### src/rtl/pipe_seg_hs_pkg.sv
`default_nettype none
// +----------------------------------------------------------------------------+
// | Module  : pipe_seg_hs_pkg                                                  |
// | Brief   : Shared field offsets and skid state encoding for pipe segments.  |
// | Revision: 1.0                                                              |
// +----------------------------------------------------------------------------+
package pipe_seg_hs_pkg;

   typedef enum logic [1:0] {
      SKID_EMPTY = 2'd0,
      SKID_ONE   = 2'd1,
      SKID_FULL  = 2'd2
   } skid_state_t;

   // EX/MEM control-field bit layout (CW = 16)
   localparam int c_exmem_regwen  = 0;
   localparam int c_exmem_data_en = 1;
   localparam int c_exmem_wen_lo  = 2;
   localparam int c_exmem_wen_hi  = 5;
   localparam int c_exmem_wreg_lo = 6;
   localparam int c_exmem_wreg_hi = 11;
   localparam int c_exmem_rhilo_lo = 12;
   localparam int c_exmem_rhilo_hi = 13;
   localparam int c_exmem_whilo_lo = 14;
   localparam int c_exmem_whilo_hi = 15;

   // EX/MEM data-field packing (DW = 128)
   localparam int c_exmem_pc_lo     = 0;
   localparam int c_exmem_result_lo = 32;
   localparam int c_exmem_hi_lo     = 64;
   localparam int c_exmem_lo_lo     = 96;
   localparam int c_word_w          = 32;

endpackage
`default_nettype wire

### src/rtl/pipe_skid_buf.sv
`default_nettype none
// +----------------------------------------------------------------------------+
// | Module  : pipe_skid_buf                                                    |
// | Brief   : Skid-mode controller: EMPTY/ONE/FULL FSM plus the skid register. |
// | Revision: 1.0                                                              |
// +----------------------------------------------------------------------------+
module pipe_skid_buf
   import pipe_seg_hs_pkg::*;
#(
   parameter int CW = 16,
   parameter int DW = 128
) (
   input  logic          clk,
   input  logic          rst,
   input  logic          i_flush,
   input  logic          i_in_valid,
   input  logic [CW-1:0] i_in_ctrl,
   input  logic [DW-1:0] i_in_data,
   input  logic          i_out_ready,
   output logic          o_in_ready,
   output logic          o_m_we,
   output logic          o_m_valid,
   output logic [CW-1:0] o_m_ctrl,
   output logic          o_m_data_we,
   output logic [DW-1:0] o_m_data
);

   skid_state_t   r_state;
   skid_state_t   w_state_nxt;
   logic          r_full;
   logic [CW-1:0] r_s_ctrl;
   logic [DW-1:0] r_s_data;
   logic          w_up;
   logic          w_dn;
   logic          w_s_we;
   logic          w_s_clear;

   // in_ready comes straight from a flop so upstream sees no combinational path
   assign o_in_ready = ~r_full;
   assign w_up       = i_in_valid & ~r_full;
   assign w_dn       = i_out_ready & (r_state != SKID_EMPTY);

   always_comb begin
      w_state_nxt = r_state;
      o_m_we      = 1'b0;
      o_m_valid   = 1'b0;
      o_m_ctrl    = '0;
      o_m_data_we = 1'b0;
      o_m_data    = i_in_data;
      w_s_we      = 1'b0;
      w_s_clear   = 1'b0;
      case (r_state)
         SKID_EMPTY: begin
            if (w_up) begin
               w_state_nxt = SKID_ONE;
               o_m_we      = 1'b1;
               o_m_valid   = 1'b1;
               o_m_ctrl    = i_in_ctrl;
               o_m_data_we = 1'b1;
            end
         end
         SKID_ONE: begin
            if (w_up && w_dn) begin
               o_m_we      = 1'b1;
               o_m_valid   = 1'b1;
               o_m_ctrl    = i_in_ctrl;
               o_m_data_we = 1'b1;
            end else if (w_up) begin
               w_state_nxt = SKID_FULL;
               w_s_we      = 1'b1;
            end else if (w_dn) begin
               w_state_nxt = SKID_EMPTY;
               o_m_we      = 1'b1;
            end
         end
         SKID_FULL: begin
            if (w_dn) begin
               w_state_nxt = SKID_ONE;
               o_m_we      = 1'b1;
               o_m_valid   = 1'b1;
               o_m_ctrl    = r_s_ctrl;
               o_m_data_we = 1'b1;
               o_m_data    = r_s_data;
               w_s_clear   = 1'b1;
            end
         end
         default: w_state_nxt = SKID_EMPTY;
      endcase
   end

   always_ff @(posedge clk or posedge rst) begin
      if (rst) begin
         r_state  <= SKID_EMPTY;
         r_full   <= 1'b0;
         r_s_ctrl <= '0;
         r_s_data <= '0;
      end else if (i_flush) begin
         r_state  <= SKID_EMPTY;
         r_full   <= 1'b0;
         r_s_ctrl <= '0;
      end else begin
         r_state <= w_state_nxt;
         r_full  <= (w_state_nxt == SKID_FULL);
         if (w_s_we) begin
            r_s_ctrl <= i_in_ctrl;
            r_s_data <= i_in_data;
         end else if (w_s_clear) begin
            r_s_ctrl <= '0;
         end
      end
   end

endmodule
`default_nettype wire

### src/rtl/pipe_seg_hs.sv
`default_nettype none
// +----------------------------------------------------------------------------+
// | Module  : pipe_seg_hs                                                      |
// | Brief   : Handshaked pipeline segment register with flush and skid option. |
// | Revision: 1.0                                                              |
// +----------------------------------------------------------------------------+
module pipe_seg_hs
   import pipe_seg_hs_pkg::*;
#(
   parameter int CW   = 16,
   parameter int DW   = 128,
   parameter int SKID = 0
) (
   input  logic          clk,
   input  logic          reset,
   input  logic          flush,
   input  logic          in_valid,
   output logic          in_ready,
   input  logic [CW-1:0] in_ctrl,
   input  logic [DW-1:0] in_data,
   output logic          out_valid,
   input  logic          out_ready,
   output logic [CW-1:0] out_ctrl,
   output logic [DW-1:0] out_data
);

   logic          r_valid;
   logic [CW-1:0] r_ctrl;
   logic [DW-1:0] r_data;
   logic          w_in_ready;
   logic          w_m_we;
   logic          w_m_valid_nxt;
   logic [CW-1:0] w_m_ctrl_nxt;
   logic          w_m_data_we;
   logic [DW-1:0] w_m_data_nxt;

   generate
      if (SKID == 0) begin : g_single
         assign w_in_ready    = out_ready | ~r_valid;
         assign w_m_we        = w_in_ready;
         assign w_m_valid_nxt = in_valid;
         assign w_m_ctrl_nxt  = in_valid ? in_ctrl : '0;
         assign w_m_data_we   = in_valid;
         assign w_m_data_nxt  = in_data;
      end else begin : g_skid
         pipe_skid_buf #(
            .CW (CW),
            .DW (DW)
         ) u_skid (
            .clk         (clk),
            .rst         (reset),
            .i_flush     (flush),
            .i_in_valid  (in_valid),
            .i_in_ctrl   (in_ctrl),
            .i_in_data   (in_data),
            .i_out_ready (out_ready),
            .o_in_ready  (w_in_ready),
            .o_m_we      (w_m_we),
            .o_m_valid   (w_m_valid_nxt),
            .o_m_ctrl    (w_m_ctrl_nxt),
            .o_m_data_we (w_m_data_we),
            .o_m_data    (w_m_data_nxt)
         );
      end
   endgenerate

   // Data is only ever reloaded, never cleared, so bubbles keep the last payload
   always_ff @(posedge clk or posedge reset) begin
      if (reset) begin
         r_valid <= 1'b0;
         r_ctrl  <= '0;
         r_data  <= '0;
      end else if (flush) begin
         r_valid <= 1'b0;
         r_ctrl  <= '0;
      end else if (w_m_we) begin
         r_valid <= w_m_valid_nxt;
         r_ctrl  <= w_m_ctrl_nxt;
         if (w_m_data_we) begin
            r_data <= w_m_data_nxt;
         end
      end
   end

   assign in_ready  = w_in_ready;
   assign out_valid = r_valid;
   assign out_ctrl  = r_ctrl;
   assign out_data  = r_data;

endmodule
`default_nettype wire

### config.mk
export PLATFORM = asap7
export DESIGN_NAME = pipe_seg_hs
export DESIGN_NICKNAME = d
export VERILOG_FILES = /design/src/rtl/pipe_seg_hs_pkg.sv /design/src/rtl/pipe_skid_buf.sv /design/src/rtl/pipe_seg_hs.sv
export SDC_FILE = /design/constraint.sdc
export NUM_CORES = 1
export LEC_CHECK = 0
export BUFFER_PORTS_ARGS = -buffer_cell BUFx2_ASAP7_75t_R
export CAP_MARGIN = 10
export CORE_MARGIN = 2
export CORE_UTILIZATION = 40
export CORNER = TC
export DETAILED_ROUTE_END_ITERATION = 8
export GPL_TIMING_DRIVEN = 0
export MAX_ROUTING_LAYER = M5
export PLACE_DENSITY = 0.67
export SLEW_MARGIN = 20
export SYNTH_ARGS = -nofsm -noshare
export SYNTH_HDL_FRONTEND = slang
export SYNTH_HIERARCHICAL = 1
export SYNTH_MINIMUM_KEEP_SIZE = 0
export SYNTH_SLANG_ARGS = --single-unit
### constraint.sdc
# times in ps, capacitances in fF
create_clock -name clk -period 610 [get_ports clk]
set_clock_uncertainty 10 [all_clocks]
set_input_delay 61 -clock clk [delete_from_list [all_inputs] [get_ports clk]]
set_output_delay 61 -clock clk [all_outputs]
set_load 2 [all_outputs]
-- Word level (Yosys, flattened, before mapping)
Index checks and enable logic that the tools add are counted.
- flip-flop bits (word level): 145
- logic and storage cells: 13
- output and inout port bits: 146
- reductions and logical operators: 2
- bitwise logic cells: 3
- multiplexer cells: 5
- operators with widths (kind ; number):
    16-bit 2-to-1 mux ; 3
    3-bit AND reduction ; 1
    1-bit 2-to-1 mux ; 2
    1-bit inverter ; 2
    2-bit nonzero test ; 1
    1-bit OR ; 1

-- Depth between registers and ports, before layout
Gate-level depths: netlist (run 1).
- depth in word-level cells: 4
- gate-level depth with buffers: 6
- depth with buffers taken out: 4

-- Least setup slack after synthesis (run 1)
OpenSTA, ideal clock, no wires.
- path kind: flip-flop to flip-flop
- start: register r_valid, in the netlist out_valid
- end: register r_data[100], in the netlist out_data[100]
- cell stages (with the launch flop): 7
- library setup time: 18.8 ps
- setup slack: 383.0 ps
- path buffers: 2
- period minus slack after synthesis: 227.0 ps
- data required time: 581.2 ps
- data arrival time: 198.2 ps
- cell sequence: DFFASRHQNx1 NOR2x2 INVx3 AND3x4 BUFx12f BUFx12f OA21x2
- word-level cells in the longest chain between the ends: 3
- RTL lines (item ; line ; text):
    start, declared ; pipe_seg_hs.sv:27 ; logic r_valid;
    start signal, assigned ; pipe_seg_hs.sv:77 ; r_valid <= w_m_valid_nxt;
    1-bit inverter ; pipe_seg_hs.sv:39 ; assign w_in_ready = out_ready | ~r_valid;
    1-bit OR ; pipe_seg_hs.sv:39 ;
    3-bit AND reduction (no line) ; n/a ;
    end signal, assigned ; pipe_seg_hs.sv:80 ; r_data <= w_m_data_nxt;
    end, declared ; pipe_seg_hs.sv:29 ; logic [DW-1:0] r_data;
Every way passes these cells.
A chain may end at the register's enable or synchronous reset.

-- Worst setup path after layout (run 1)
- start: register r_valid, in the netlist out_valid
- end: output port in_ready
- word-level cells in the longest chain between the ends: 2
- RTL lines (item ; line ; text):
    1-bit inverter ; pipe_seg_hs.sv:39 ;
    1-bit OR ; pipe_seg_hs.sv:39 ;
    end, declared ; pipe_seg_hs.sv:18 ; output logic in_ready,
Every way passes these cells.

==> impl_metrics.json, run 1 <==
{
  "status": "finished, final reports clean",
  "nFillCells": 1343,
  "numPlacedInstances": 1220,
  "cts_setup_buffers": 0,
  "reg2reg_slack_ps": 358,
  "syn_inst": 664,
  "tns_ps": 0,
  "r2r-start": "out_valid$_DFFE_PP0P_",
  "async_flop_share_pct": 100,
  "drc": 0,
  "cts_buffer_depth": 2,
  "drt_wl_total_um": 2920,
  "numCtsBuffers": 17,
  "drive_gt1_share_pct": 49.8,
  "tightest_slew_ps": 73.7,
  "multi_input_area_um2": 31.0,
  "power.leakage_nw": 104,
  "clkTransAtPathRegs_ps": 18,
  "synth-warning-count": 32,
  "ys_types": 15,
  "fin_cells": 1272,
  "yosys-top-cells-area": "DFFASRHQNx1 (55%), OA21x2 (15%), OR4x1 (13%)",
  "setup_viol": 0,
  "synthTopCellsByCount": "INVx1 (147), DFFASRHQNx1 (145), OA21x2 (145), OR4x1 (128), BUFx2 (38)",
  "dr_wl_m3_um": 1210,
  "clock-sinks": 145,
  "hold_buffers": 4,
  "ys.flop_type": "DFFASRHQNx1",
  "timing_hold_violations_final": 0,
  "dr_total_vias": 8199,
  "clkLatencyLatePin_ps": 85,
  "start_util_pct": 40.7,
  "worstSetupPathType": "reg2out",
  "arrival_ps": 258,
  "reg2reg_to": "out_data[55]$_DFFE_PP0P_",
  "ys_seq_elements": 145,
  "drtIter0Drc": 151,
  "wl_per_cell_um": 2.29,
  "drt_first_pass_iters": 4,
  "grt_pass1_wl_um": 4200,
  "max_freq_mhz": 3040,
  "yosysMostFrequentCell": "INVx1",
  "grt_pass1_vias": 7422,
  "h-tree-depth": 4,
  "cp-endpoint": "in_ready",
  "gp_congestion": 0.590,
  "portBuffers": 293,
  "antenna-diode-count": 0,
  "wl_m4_um": 397,
  "synth_top_area_share_pct": 54.7,
  "overflow": 0,
  "period_needed_ps": 329,
  "post_cts_resized": 0,
  "peakVddDrop_uv": 2210,
  "seq_area_frac_synth_pct": 54.7,
  "register_area_um2": 55.0,
  "detail-route-antenna-nets": 0,
  "core_area_um2": 247,
  "num_rows": 58,
  "end_kind": "output pin",
  "synth.avg_cell_area_um2": 0.151,
  "start_kind": "flip-flop",
  "hold_class": "in2reg",
  "root_buffer": "BUFx4",
  "die_width_um": 19.9,
  "grt_max_degree": 43,
  "nNetsFinal": 1293,
  "drv_cap": 0,
  "slew_headroom_pct": 77.0,
  "die-area_um2": 394,
  "yosysTopAreaCell": "DFFASRHQNx1",
  "areaGrowthSynthToFinish_pct": 38.5,
  "final_max_slew_viol_count": 0,
  "rsz0062_at_grt": "no",
  "worst-endpoint-required_ps": 539,
  "fp.dieH_um": 19.9,
  "power.density_mw_per_mm2": 5620,
  "wl_m2_um": 1030,
  "detail_route.vias_per_cell": 6.45,
  "io_pins": 295,
  "cts_tree": "done",
  "finalCritPeriodShare_pct": 53.9,
  "ff2ff_path_depth": 6,
  "hpwl_um": 2270,
  "cp_max_fo": 10,
  "crit_start": "out_valid$_DFFE_PP0P_",
  "grt_usage_pct": 11.2,
  "synth_area_um2": 101
}
-- stage by stage --
stage	setup WS [ps]	area (um2)	hold slack, ps	utilization (%)	total power [W]
6_report	281	139	9.86	56.4	0.000782
5_1_grt	270	139	4.76	56.4	0.000807
4_1_cts	281	138	0.0511	55.9	0.000786
3_5_place_dp	350	133	61.8	53.8	0.000536
3_3_place_gp	8.88	132	61.6	53.3	0.000535
2_1_floorplan	146	107	68.9	-	0.000453
-- flip-flops by register name (all words and copies together) (netlist names) --
register   count
out_data     128
out_ctrl      16
out_valid      1
-- per-layer routing --
| metal | share of wire (%) | global-route usage (%) |
|---|---|---|
| M2 | 35 | 18.4 |
| M3 | 41 | 14.9 |
| M4 | 14 | 4.75 |
| M5 | 9.9 | 4.87 |
| M6 | 0 | - |
| M7 | 0 | - |
-- area by class of cell --
type / count / share of cell area, %
multi-input combinational: 307 / 22.3
sequential: 145 / 39.5
buffer: 62 / 5.72
tap: 116 / 2.43
tie: 145 / 4.55
clock inverter: 11 / 0.858
inverter: 149 / 4.74
timing repair buffer: 317 / 17.3
clock buffer: 20 / 2.67
-- worst max-delay path, stage by stage (launching register included) --
cell and delay (ps):
DFFASRHQNx1 67, NOR2x2 22, INVx3 19, BUFx2 35, BUFx2 29
-- cells by family after synthesis --
group	synth area share (%)
buffers and inverters	14.4
AND/OR/NAND/NOR	16.1
AO/OA/AOI/OAI	14.7
flip-flops	54.7
other	0.0435
-- how the worst min path moves through the flow --
stage / depth (start not counted) / end / slack (ps) / from
after floorplan: 2 / out_data[0]$_DFFE_PP0P_ / 69 / out_data[0]$_DFFE_PP0P_
after global placement: 2 / out_data[10]$_DFFE_PP0P_ / 62 / out_data[10]$_DFFE_PP0P_
after detailed placement: 2 / out_data[2]$_DFFE_PP0P_ / 62 / out_data[2]$_DFFE_PP0P_
after CTS: 3 / out_ctrl[6]$_DFFE_PP0P_ / 0.05 / in_ctrl[6]
after global routing: 3 / out_data[6]$_DFFE_PP0P_ / 5 / in_data[6]
final: 3 / out_data[127]$_DFFE_PP0P_ / 10 / in_data[127]
-- layout by cell type (no fill, tap or decap) --
cell / synthesis / final
BUFx3: 3 / 3
BUFx6f: 5 / 5
DFFASRHQNx1: 145 / 145
BUFx16f: 0 / 1
BUFx24: 0 / 2
BUFx10: 0 / 17
INVx5: 0 / 2
INVx3: 1 / 5
AND2x2: 16 / 16
NOR2x2: 1 / 1
TIEHIx1: 1 / 145
INVx1: 147 / 146
INVx2: 1 / 1
INVx6: 0 / 1
BUFx2: 38 / 354
BUFx4: 0 / 1
BUFx12f: 16 / 16
OR4x1: 128 / 128
CKINVDCx5p33: 0 / 1
AND3x1: 16 / 16
INVx4: 0 / 4
OA21x2: 145 / 145
AND3x4: 1 / 1
-- power breakdown --
| group | switching [W] | leakage [nW] | internal [W] |
|---|---|---|---|
| clock network | 0.000117 | 6.64 | 0.000133 |
| logic | 0.000115 | 70.7 | 0.000112 |
| registers | 0.0000115 | 26.7 | 0.000293 |
| total | 0.000244 | 104 | 0.000538 |
(Power assumes the default switching activity.)
==> run 2, diff against run 1 <==
Settings changed: ABC_AREA set to 1, PLACE_DENSITY 0.67 to 0.66.
Clock period 610 ps to 310 ps, I/O delays scaled along.
==> run 2 against run 1 <==
  * Critical path depth down 1
  * Core utilization up 7.6 points
  * Count of clock-buffer cells in the layout up 4
  * Setup slack worse by 260 ps
  * Sequential cell count unchanged
  * Sequential power up 98%
  * Combinational power rose to 2.7 times the previous value
  * Power up 120%
  * Wire length up 23%
  * Synthesized cell count up 19%
  * Critical endpoint unchanged
==> impl_metrics.json, run 2 <==
{
  "status": "finished, final reports clean",
  "combPwrFrac_pct": 35.4,
  "rsz0062_at_grt": "no",
  "post_cts_resized": 0,
  "nNetsFinal": 1852,
  "io_pins": 295,
  "final_area_um2": 193,
  "root_buffer": "BUFx4",
  "wl_m4_um": 409,
  "tightest_slew_ps": 134,
  "seqPwrFrac_pct": 34.8,
  "power.leakage_nw": 143,
  "detail_route.vias_per_cell": 5.73,
  "yosysMostFrequentCell": "INVx1",
  "hpwl_um": 2500,
  "gp_congestion": 0.608,
  "yosysTopAreaCell": "DFFASRHQNx1",
  "reg2reg_slack_ps": 28,
  "cts_buffer_depth": 2,
  "detail-route-antenna-nets": 0,
  "crit_start": "out_valid$_DFFE_PP0P_",
  "synth_area_um2": 123,
  "nFillCells": 1508,
  "synthTopCellsByCount": "INVx1 (162), DFFASRHQNx1 (145), AOI21x1 (128), NOR2x1 (128), NOR3x1 (128)",
  "internal_power_w": 0.00114,
  "hold_class": "in2reg",
  "core_area_um2": 301,
  "numCtsBuffers": 17,
  "power.share.clock_pct": 29.8,
  "cts_setup_buffers": 0,
  "grt_pass1_wl_um": 5200,
  "portBuffers": 294,
  "switchingPower_w": 0.000596,
  "fin_cells": 1844,
  "cts_tree": "done",
  "cp_max_fo": 13,
  "max_freq_mhz": 3450,
  "layout.cells.most_common": "BUFx2",
  "ys_seq_elements": 145,
  "async_flop_share_pct": 100,
  "grt_max_degree": 55,
  "num_rows": 64,
  "netSwitchingFraction_pct": 34.4,
  "drt_wl_total_um": 3580,
  "cpPeakStageDelay_ps": 68,
  "register_area_um2": 55.0,
  "period_needed_ps": 290,
  "ys_types": 21,
  "clkTransAtPathRegs_ps": 17,
  "syn_inst": 792,
  "peakVddDrop_uv": 4220,
  "die_width_um": 21.5,
  "final_core_utilization_pct": 64.0,
  "slew_headroom_pct": 58.2,
  "worst-endpoint-required_ps": 269,
  "synth.avg_cell_area_um2": 0.155,
  "setup_viol": 0,
  "h-tree-depth": 4,
  "ys.flop_type": "DFFASRHQNx1",
  "power.density_mw_per_mm2": 8990,
  "placed_area_um2": 155,
  "overflow": 0,
  "tns_ps": 0,
  "largest_reg_flops": 128,
  "wl_m2_um": 1230,
  "dr_wl_m3_um": 1750,
  "drtIter0Drc": 233,
  "dr_total_vias": 10600,
  "clkLatencyLatePin_ps": 84,
  "worstSetupPathType": "reg2out",
  "wl_per_cell_um": 1.94,
  "drc": 0,
  "start_util_pct": 40.6,
  "start_kind": "flip-flop",
  "r2r-start": "out_valid$_DFFE_PP0P_",
  "end_kind": "output pin",
  "synth_top_area_share_pct": 44.9,
  "die-area_um2": 462,
  "finalCritPeriodShare_pct": 93.6,
  "drt_first_pass_iters": 4,
  "clock-sinks": 145,
  "crit_chain": "NOR2x2 > INVx2 > BUFx2",
  "antenna-diode-count": 0,
  "timing_hold_violations_final": 0,
  "synth-warning-count": 32,
  "grt_pass1_vias": 9500,
  "topRoutingLayerUsed": "M5",
  "yosys-top-cells-area": "DFFASRHQNx1 (45%), NOR3x1 (17%), AOI21x1 (12%)",
  "final_cell_mix": "BUFx2 (752), INVx1 (161), DFFASRHQNx1 (145), TIEHIx1 (145)",
  "crit_path_top_delay_cell": "DFFASRHQNx1",
  "grt_usage_pct": 11.6,
  "arrival_ps": 249,
  "numPlacedInstances": 1361,
  "seq_area_frac_synth_pct": 44.9,
  "min_from": "out_ready",
  "drive_gt1_share_pct": 49.4,
  "drv_cap": 0,
  "fp.dieH_um": 21.5,
  "final_max_slew_viol_count": 0,
  "areaGrowthSynthToFinish_pct": 57.5,
  "multi_input_area_um2": 51.8
}
run 2: worst paths after layout:
| check | cells past startpoint | end |
|---|---|---|
| worst max-delay path | 3 | in_ready |
| min in group asynchronous | 6 | out_data[37]$_DFFE_PP0P_ |
| worst min register to register | 3 | out_data[54]$_DFFE_PP0P_ |
| max in group asynchronous | 7 | out_ctrl[4]$_DFFE_PP0P_ |
| worst min-delay path | 5 | out_data[5]$_DFFE_PP0P_ |
| worst max register to register | 6 | out_ctrl[8]$_DFFE_PP0P_ |
run 2: critical path, delay by kind of cell (launching register included):
family / cells / cell delay [ps]
flip-flops: 1 / 68
AND/OR/NAND/NOR: 1 / 21
buffers and inverters: 2 / 74
run 2: cell families after synthesis:
logic type	share of synthesized area [%]
other	0.0357
buffers and inverters	12.8
and+or+nand+nor	28.5
DFF	44.9
AOI/OAI and AO/OA	13.8
run 2: power groups by stage:
stage | clock network [W] | registers, W | logic, W
2_1_floorplan | 0 | 0.000613 | 0.000347
3_3_place_gp | 0 | 0.000615 | 0.000518
3_5_place_dp | 0 | 0.000614 | 0.000527
4_1_cts | 0.000523 | 0.000603 | 0.000583
5_1_grt | 0.000537 | 0.000606 | 0.000648
6_report | 0.000516 | 0.000603 | 0.000614
run 2: routing by layer:
layer  global-route usage, %  vias to the layer above
M1                         -                     4127
M2                      18.5                     5619
M3                      17.7                      644
M4                      4.30                      169
M5                      3.32                        0
M6                         -                        0
M7                         -                        -
run 2: layout make-up:
class                      instances  share of cell area, %
timing repair buffer             749                   28.8
multi-input combinational        421                   26.8
tap                              128                   1.93
inverter                         165                   3.81
sequential                       145                   28.5
clock inverter                     8                  0.333
buffer                            59                   4.34
tie                              145                   3.29
clock buffer                      24                   2.22
run 2: timing repair:
| item | CTS | global route |
|---|---|---|
| endpoints found under the hold margin | 235 | 57 |
| hold buffers | 281 | 171 |
| endpoints found under the setup margin | 1 | 0 |
run 2: stage by stage:
stage          setup slack, ps  total power (W)  hold WS, ps
6_report                  19.9          0.00173         5.08
5_1_grt                   7.92          0.00179         1.64
4_1_cts                   16.5          0.00171        -42.8
3_5_place_dp              63.5          0.00114         38.8
3_3_place_gp             -10.8          0.00113         43.1
2_1_floorplan             81.3         0.000959         25.3
==> run 3, diff against run 2 <==
Settings changed: REMOVE_ABC_BUFFERS set to 1.
==> run 3 against run 2 <==
  * Non-clock buffer count is 24 lower
  * Sequential share of layout area is 0.34 points lower
  * Design area is 1.2% higher
  * Critical endpoint is now out_data[58]$_DFFE_PP0P_
  * Setup slack worse by 12 ps
  * Fmax is 4.0% lower
  * Sequential cell count stayed put
  * Highest routed layer unchanged
  * Largest power group unchanged
  * Critical path type is now reg2reg
==> impl_metrics.json, run 3 (synthesis gave the netlist of run 2 again) <==
{
  "status": "finished, final reports clean",
  "placed_area_um2": 155,
  "power.leakage_nw": 149,
  "drv_cap": 0,
  "cts_tree": "done",
  "arrival_ps": 356,
  "register_area_um2": 55.0,
  "crit_family": "buffers and inverters",
  "detail-route-antenna-nets": 0,
  "peakVddDrop_uv": 3630,
  "crit_buf_inv": 5,
  "cts_buffer_depth": 2,
  "hold_class": "in2reg",
  "grt_pass1_wl_um": 5330,
  "detail_route.vias_per_cell": 5.94,
  "clkTransAtPathRegs_ps": 18,
  "drc": 0,
  "start_kind": "flip-flop",
  "grt_pass1_vias": 9556,
  "areaGrowthSynthToFinish_pct": 59.4,
  "grt_usage_pct": 12.0,
  "largest_reg_flops": 128,
  "gp_congestion": 0.603,
  "drive_gt1_share_pct": 48.7,
  "fp.dieH_um": 21.5,
  "cpPeakStageDelay_ps": 71,
  "period_needed_ps": 302,
  "grt_max_degree": 46,
  "finalCritPeriodShare_pct": 97.5,
  "dr_total_vias": 10800,
  "final_max_slew_viol_count": 0,
  "die-area_um2": 462,
  "nNetsFinal": 1830,
  "total_power_w": 0.00176,
  "numPlacedInstances": 1330,
  "setup_viol": 0,
  "max_freq_mhz": 3310,
  "drtIter0Drc": 189,
  "drt_first_pass_iters": 4,
  "end_kind": "flip-flop",
  "start_util_pct": 40.6,
  "layout.cells.most_common": "BUFx2",
  "tns_ps": 0,
  "portBuffers": 294,
  "hpwl_um": 2410,
  "io_pins": 295,
  "worst-endpoint-required_ps": 364,
  "multi_input_area_um2": 51.8,
  "tightest_slew_ps": 118,
  "wl_per_cell_um": 2.05,
  "clkLatencyLatePin_ps": 84,
  "die_width_um": 21.5,
  "timing_hold_violations_final": 0,
  "antenna-diode-count": 0,
  "num_rows": 64,
  "slew_headroom_pct": 63.0,
  "power.density_mw_per_mm2": 9010,
  "final_cell_mix": "BUFx2 (739), INVx1 (161), DFFASRHQNx1 (145), TIEHIx1 (145)",
  "cp_max_fo": 26,
  "crit_path_top_delay_cell": "DFFASRHQNx1",
  "overflow": 0,
  "root_buffer": "BUFx4",
  "nFillCells": 1354,
  "core_area_um2": 301,
  "final_core_utilization_pct": 64.8,
  "crit_chain": "NOR2x2 > BUFx16f > BUFx3 > BUFx12f > BUFx16f > BUFx12f > NOR3x1 > NOR2x1",
  "worstSetupPathType": "reg2reg",
  "final_area_um2": 195,
  "h-tree-depth": 4,
  "numCtsBuffers": 17,
  "fin_cells": 1821,
  "clock-sinks": 145,
  "drt_wl_total_um": 3730
}
[run 3: cell count changes in the layout (fill, tap and decap cells not counted), sizes merged]
| cell | delta |
|---|---|
| CKINVDC | +1 |
| BUF | -24 |
[run 3: layer usage]
metal | vias to the layer above | part of all wire [%] | wire (um) | track usage (%)
M6 | 0 | 0 | 0 | -
M4 | 160 | 13 | 502 | 5.21
M2 | 5809 | 34 | 1250 | 18.7
M5 | 0 | 4.8 | 179 | 3.16
M7 | - | 0 | 0 | -
M1 | 4082 | - | - | -
M3 | 758 | 48 | 1790 | 18.1
[run 3: tightest hold or removal path, stage by stage]
cell	delay, ps
BUFx2	15
BUFx2	18
BUFx2	18
INVx1	6
BUFx2	17
OAI21x1	8
[run 3: layout make-up]
class	count	share of cell area [%]
well taps	128	1.91
tie cells	145	3.25
clock inverters	7	0.299
flip-flops and latches	145	28.2
repair buffers	784	33.5
repair inverters	2	0.119
multi-input cells	421	26.5
inverters	165	4.01
clock buffers	24	2.28
[run 3: where the power goes]
group | internal, W | switching [W]
combinational | 0.000281 | 0.000349
clock | 0.000300 | 0.000225
sequential | 0.000580 | 0.0000240
[run 3: path summary, 6_finish.rpt]
check / start / endpoint / slack [ps] / cells past startpoint
max in group asynchronous: reset / out_data[57]$_DFFE_PP0P_ / 180 / 7
worst min register to register: out_data[115]$_DFFE_PP0P_ / out_data[115]$_DFFE_PP0P_ / 59 / 3
worst max-delay path: out_valid$_DFFE_PP0P_ / out_data[58]$_DFFE_PP0P_ / 8 / 8
worst min-delay path: in_ctrl[12] / out_ctrl[12]$_DFFE_PP0P_ / 3 / 6
min in group asynchronous: reset / out_ctrl[12]$_DFFE_PP0P_ / 17 / 6
worst max register to register: out_valid$_DFFE_PP0P_ / out_data[58]$_DFFE_PP0P_ / 8 / 8
[run 3: metrics by stage]
step / worst slack, ps / hold slack (ps)
after floorplan: -822 / 25.3
after global placement: -1155 / 43.1
after detailed placement: -30.0 / 38.6
after CTS: 1.62 / -42.6
after global routing: -1.36 / -0.546
final: 7.65 / 2.65
[run 3: repair_timing]
action | in CTS | in global routing
hold buffers | 275 | 169
hold endpoints to repair | 206 | 72
pin swaps | 1 | 2
setup buffers | 5 | 8
resized for setup | 12 | 3
cloned | 4 | 0
setup endpoints to repair | 84 | 25
